<file path="src/rtl/mux4to1_rr_arbiter.sv">
// mux4to1_rr_arbiter
//   Round-robin arbiter and sequencer for a shared 4-to-1 word multiplexer.
//   It grants one requester at a time for a burst of up to MAX_BURST words,
//   drives the mux select lines, and registers the selected word onto f.
//
// Ports
//   clk           rising-edge clock
//   rst_n         asynchronous active-low reset
//   req[3:0]      request per requester, held until its transfers are done
//   w0..w3        requester data words (WIDTH bits)
//   gnt[3:0]      registered one-hot grant, zero when idle
//   s1, s0        registered mux select, {s1,s0} == granted index
//   f             registered selected word
//   f_valid       one-cycle strobe per transferred word
//
// state | meaning
// IDLE  | no grant outstanding, waiting for any req
// BUSY  | gnt[sel] active, transferring w[sel] while req[sel] holds
module mux4to1_rr_arbiter #(
    parameter int WIDTH     = 3,
    parameter int MAX_BURST = 4
) (
    input  logic             clk,
    input  logic             rst_n,
    input  logic [3:0]       req,
    input  logic [WIDTH-1:0] w0,
    input  logic [WIDTH-1:0] w1,
    input  logic [WIDTH-1:0] w2,
    input  logic [WIDTH-1:0] w3,
    output logic [3:0]       gnt,
    output logic             s0,
    output logic             s1,
    output logic [WIDTH-1:0] f,
    output logic             f_valid
);

    typedef enum logic {
        IDLE = 1'b0,
        BUSY = 1'b1
    } state_t;

    localparam logic [3:0] CNT_LAST = 4'(MAX_BURST - 1);

    state_t           state;
    logic [1:0]       sel;
    logic [1:0]       last;
    logic [3:0]       cnt;

    logic [WIDTH-1:0] w_cur;
    logic             xfer;
    logic             release_now;
    logic [2:0]       idle_pick;
    logic [2:0]       rel_pick;

    // Returns {found, index}: first set bit of r searching p, p+1, p+2, p+3 (mod 4).
    // Walking backwards lets the closest candidate overwrite the farther ones.
    function automatic logic [2:0] rr_pick(input logic [3:0] r, input logic [1:0] p);
        logic [2:0] res;
        logic [1:0] idx;
        res = 3'b000;
        for (int k = 3; k >= 0; k--) begin
            idx = p + 2'(k);
            if (r[idx]) res = {1'b1, idx};
        end
        return res;
    endfunction

    always_comb begin
        w_cur = w0;
        case (sel)
            2'd0: w_cur = w0;
            2'd1: w_cur = w1;
            2'd2: w_cur = w2;
            2'd3: w_cur = w3;
            default: w_cur = w0;
        endcase
    end

    assign xfer        = (state == BUSY) && gnt[sel] && req[sel];
    assign release_now = (state == BUSY) && (!req[sel] || (xfer && (cnt == CNT_LAST)));
    assign idle_pick   = rr_pick(req, last + 2'd1);
    // Searching from sel+1 puts the current owner last, so after an exhausted
    // burst it is re-granted only when nobody else is asking.
    assign rel_pick    = rr_pick(req, sel + 2'd1);

    always_ff @(posedge clk or negedge rst_n) begin
        if (!rst_n) begin
            state   <= IDLE;
            sel     <= 2'd0;
            last    <= 2'd3;
            cnt     <= 4'd0;
            gnt     <= 4'b0000;
            f       <= '0;
            f_valid <= 1'b0;
        end else begin
            case (state)
                IDLE: begin
                    f_valid <= 1'b0;
                    if (idle_pick[2]) begin
                        sel   <= idle_pick[1:0];
                        last  <= idle_pick[1:0];
                        gnt   <= 4'b0001 << idle_pick[1:0];
                        cnt   <= 4'd0;
                        state <= BUSY;
                    end else begin
                        gnt <= 4'b0000;
                    end
                end
                BUSY: begin
                    f_valid <= xfer;
                    if (xfer) begin
                        f   <= w_cur;
                        cnt <= cnt + 4'd1;
                    end
                    if (release_now) begin
                        if (rel_pick[2]) begin
                            sel  <= rel_pick[1:0];
                            last <= rel_pick[1:0];
                            gnt  <= 4'b0001 << rel_pick[1:0];
                            cnt  <= 4'd0;
                        end else begin
                            gnt   <= 4'b0000;
                            cnt   <= 4'd0;
                            state <= IDLE;
                        end
                    end
                end
                default: begin
                    state <= IDLE;
                    gnt   <= 4'b0000;
                end
            endcase
        end
    end

    assign s1 = sel[1];
    assign s0 = sel[0];

endmodule
</file>
<file path="config.mk">
export PLATFORM = asap7
export DESIGN_NAME = mux4to1_rr_arbiter
export DESIGN_NICKNAME = d
export VERILOG_FILES = /design/src/rtl/mux4to1_rr_arbiter.sv
export SDC_FILE = /design/constraint.sdc
export NUM_CORES = 1
export LEC_CHECK = 0
export BUFFER_PORTS_ARGS = -buffer_cell BUFx3_ASAP7_75t_R
export CORE_UTILIZATION = 60
export CORNER = TC
export CTS_CLUSTER_DIAMETER = 10
export CTS_CLUSTER_SIZE = 25
export DETAILED_ROUTE_END_ITERATION = 10
export GPL_ROUTABILITY_DRIVEN = 0
export HOLD_SLACK_MARGIN = 5.0
export MAX_ROUTING_LAYER = M5
export PLACE_DENSITY = 0.85
export REMOVE_ABC_BUFFERS = 1
export SLEW_MARGIN = 20
export SYNTH_ARGS = -nofsm -noshare
export SYNTH_HDL_FRONTEND = slang
export SYNTH_SLANG_ARGS = --single-unit
export TNS_END_PERCENT = 10
</file>
<file path="constraint.sdc">
# times in ps, capacitances in fF
create_clock -name clk -period 450 [get_ports clk]
set_input_delay 22.5 -clock clk [delete_from_list [all_inputs] [get_ports clk]]
set_output_delay 22.5 -clock clk [all_outputs]
set_load 0.5 [all_outputs]
</file>
==> summary.md <==
The flow ran to the end, and the final reports show no timing, DRC or antenna violations. Share of the synthesized netlist area taken by xor and xnor gates: 0. The effective utilization at floorplan was 0.6230. Data arrival at the endpoint of the critical path: 368 ps. For this design the top-level I/O count stands at 28. The count of buffers added on input and output ports is 27. The top cell type's share of synthesized area was 0.3478; the power density relative to cell area was 14520 nW/um^2. The number of pins with negative max-slew slack in the final report is 0. The critical path goes through NAND2x1, OA211x2, AO21x1, AOI21x1, OR4x1, OAI21x1. For the count of endpoints failing hold in the final timing report, the log shows 0. In the final timing run, aggregate negative setup slack is 0 ps. The number of H-tree levels was 1.

Before CTS, the worst setup slack after placement is 110.1 ps. The die is 7.557 microns wide. Across all register-to-register paths, the minimum setup slack is 109 ps.

For the all-layer global routing usage, the log shows 0.09787. After synthesis, the cell types taking the most area are DFFASRHQNx1_ASAP7_75t_R, AND2x2_ASAP7_75t_R, AO21x1_ASAP7_75t_R. The switching power is 0.0001284 W, and the maximum number of pins on one net before global-route repair is 21. The final wirelength came out at 334 microns. For the worst setup path, the data required time is 477 ps. In this run the static leakage power is 15.80 nW. The ratio of cells with drive above 1 in the final layout was 0.4194; the proportion of power drawn by the clock network was 0.096. The via count of the first global-routing pass was 1326; the path depth of the worst reg2reg path was 6.

The path type of the worst min-delay path was in2async. The worst-case IR drop observed on VDD is 0.007173 V. The biggest fanout along the worst timing path was 20; the sequential area share after synthesis was 0.3478.

Clock tree synthesis selected as its root buffer the cell BUFx2_ASAP7_75t_R. The utilization of the core after routing was 0.7554. The internal power is 0.0001978 W, and the final layout net count is 205. Detailed routing inserted a total of 1404 vias.

The tools report the worst setup slack after layout as 109.0 ps. The switching portion of total power was 0.3936. The number of remaining DRC errors came out at 0.

Combinational family with the most area after synthesis: compound AO/OA/AOI/OAI gates. The run gives 0 as the number of routed nets with antenna violations. The endpoint identified for the worst register-to-register timing path is last[0]$_DFFE_PN1P_. The sequential fraction of design power came out at 0.292.

At the later pin of the worst-skew pair, clock insertion delay measures 46 ps. The die covers 57.11 sq um. Clock skew on the completed layout was measured at 3.687 ps.

The area share of fa/ha/maj cells after synthesis works out to 0. The clock net sink count is 17, and the floorplan row count is 20. The slowest stage of the critical path is the DFFASRHQNx1_ASAP7_75t_R cell.

The combinational cell fraction of total power came out at 0.612. The source of the worst register-to-register timing path was sel[0]$_DFFE_PN0P_. The number of antenna diodes was 0; the average wire length per cell after detail routing was 1.478 microns. The distinct cell type count of the synthesized netlist is 34. The first-pass detailed-route iteration total was 2.

The worst setup path is captured at a register. In this run the deepest clock path goes through 2 buffers. The area share of and/or/nand/nor cells after synthesis was 0.2415. The logs give 0 for the total setup violations reported at the end of the flow and 0.0003262 W for the total design power. Gates resized during post-CTS repair numbered 0.

The biggest area contributor in the post-synthesis netlist is DFFASRHQNx1_ASAP7_75t_R. The run gives 29.74 sq um as the placeable core area. The library cell used most frequently in the layout, excluding fill and tap cells, is BUFx3_ASAP7_75t_R. Counting flops and latches in the post-synthesis netlist gives 17. The logs give 144 for the instance count of the mapped netlist and 576 microns for the first-pass GRT wire length.

The nature of the critical path startpoint was a register. The warning count from the yosys run is 1, and the ratio of routed vias to standard cells is 6.212. At the pin with the least slew margin, the transition time is 161.6 ps. The average instance in the mapped netlist occupies 0.1287 sq um.

The critical path class was reg2reg. Detailed placement finished with a half-perimeter wire length of 268.6 microns. Setup repair after global routing left no endpoint under its margin.

Relative to the synthesized area, the layout overhead comes to 21.24%. Clock-pin slew was measured on the worst setup and hold paths at 33 ps. For the highest clock rate, the log shows 2933 MHz. The finished layout holds 226 standard cells, fillers aside.

The share of the clock period used by the worst path after layout works out to 0.7577. The library cells used most frequently in the layout, excluding fill and tap cells, are BUFx3_ASAP7_75t_R, INVx1_ASAP7_75t_R, DFFASRHQNx1_ASAP7_75t_R, TIEHIx1_ASAP7_75t_R. Across the run, the number of max-cap violations was 0.

The total CTS buffers was 3; the die height was 7.557 microns. For this run the aggregate overflow at the end of global routing stands at 0. TritonCTS built the clock tree. The logs give 0.4949 for the relative slew slack and 47 for the DRC marker count from the first detailed-route iteration. The synthesized cell area is 18.53 sq um, and the share of the synthesized area in compound gates (AO/OA/AOI/OAI) is 0.2990. The number of placed instances with taps included is 220, and the shortest period the worst path allows is 341.0 ps.

The delay contributed by the slowest stage of the critical path was 125 ps.
through the flow:
step,hold slack (ps),cell area (sq um)
floorplan,-4.168,18.37
global placement,26.43,21.90
detailed placement,27.01,21.90
CTS,9.478,22.47
global route,8.016,22.47
finish,8.503,22.47
critical path: cells and delay by family (launching register included):
family | cells | cell delay, ps
DFF | 1 | 125
AOI/OAI and AO/OA | 4 | 115
and+or+nand+nor | 2 | 79
sequential cells by signal, summed over array words and instances, names as in the netlist:
| signal | flops |
|---|---|
| f_valid | 1 |
| cnt | 4 |
| last | 2 |
| f | 3 |
| state | 1 |
| gnt | 4 |
| sel | 2 |
power groups by stage:
stage	Clock (W)	Sequential (W)	Combinational (W)
2_1_floorplan	0	0.0000935	0.000162
3_3_place_gp	0	0.0000961	0.000196
3_5_place_dp	0	0.0000969	0.000199
4_1_cts	0.0000312	0.0000954	0.000200
5_1_grt	0.0000327	0.0000974	0.000208
6_report	0.0000313	0.0000953	0.000200
routing by layer:
metal | wire, microns | part of all wire | track usage
M3 | 162 | 0.49 | 0.1477
M2 | 134 | 0.40 | 0.1762
M4 | 30 | 0.090 | 0.02229
M5 | 7 | 0.021 | 0.02056
M6 | 0 | 0 | -
M7 | 0 | 0 | -
what timing repair did:
item / CTS / global route
hold buffers: 2 / 0
setup buffers: 0 / 0
endpoints found under the hold margin: 17 / 0
cell type report:
type,count,area [sq um]
fill,170,7.275
sequential,17,6.444
tap,40,1.166
clock buffer,4,0.4228
timing repair buffer,29,2.508
multi-input combinational,95,10.02
inverter,24,1.166
tie,17,0.7436
logic make-up (layout without fill, tap and decap cells):
family | Yosys count | after routing
other | 1 | 17
AO/OA/AOI/OAI | 49 | 49
AND/OR/NAND/NOR | 46 | 46
flip-flops | 17 | 17
buffers and inverters | 31 | 57
worst max path at each step:
| stage | from | endpoint | slack [ps] | cells past startpoint |
|---|---|---|---|---|
| 6_report | sel[0]$_DFFE_PN0P_ | last[0]$_DFFE_PN1P_ | 109 | 6 |
| 5_1_grt | sel[0]$_DFFE_PN0P_ | last[0]$_DFFE_PN1P_ | 92 | 6 |
| 3_3_place_gp | sel[0]$_DFFE_PN0P_ | last[0]$_DFFE_PN1P_ | 117 | 6 |
| 3_5_place_dp | sel[0]$_DFFE_PN0P_ | last[0]$_DFFE_PN1P_ | 110 | 6 |
| 4_1_cts | sel[0]$_DFFE_PN0P_ | last[0]$_DFFE_PN1P_ | 110 | 6 |
| 2_1_floorplan | sel[0]$_DFFE_PN0P_ | last[0]$_DFFE_PN1P_ | 129 | 6 |
cell usage after synthesis:
master,number
TIEHIx1_ASAP7_75t_R,1
AO221x2_ASAP7_75t_R,1
OA222x2_ASAP7_75t_R,1
INVx8_ASAP7_75t_R,1
NOR2x1_ASAP7_75t_R,5
BUFx6f_ASAP7_75t_R,1
BUFx3_ASAP7_75t_R,3
BUFx12f_ASAP7_75t_R,1
OR2x4_ASAP7_75t_R,3
AO21x1_ASAP7_75t_R,13
AND5x1_ASAP7_75t_R,1
AO32x1_ASAP7_75t_R,1
OR4x1_ASAP7_75t_R,4
OA21x2_ASAP7_75t_R,7
NOR3x1_ASAP7_75t_R,2
OR3x2_ASAP7_75t_R,1
AO221x1_ASAP7_75t_R,2
AND2x2_ASAP7_75t_R,13
OA211x2_ASAP7_75t_R,9
OAI21x1_ASAP7_75t_R,4
AND3x1_ASAP7_75t_R,5
AOI221x1_ASAP7_75t_R,2
AO21x2_ASAP7_75t_R,4
AOI21x1_ASAP7_75t_R,4
INVx2_ASAP7_75t_R,1
NAND2x1_ASAP7_75t_R,7
DFFASRHQNx1_ASAP7_75t_R,17
AND2x4_ASAP7_75t_R,2
INVx1_ASAP7_75t_R,22
OR3x1_ASAP7_75t_R,1
BUFx4f_ASAP7_75t_R,1
BUFx2_ASAP7_75t_R,1
OR2x2_ASAP7_75t_R,2
OAI22x1_ASAP7_75t_R,1
No activity file was read; power rests on OpenSTA's default activity.
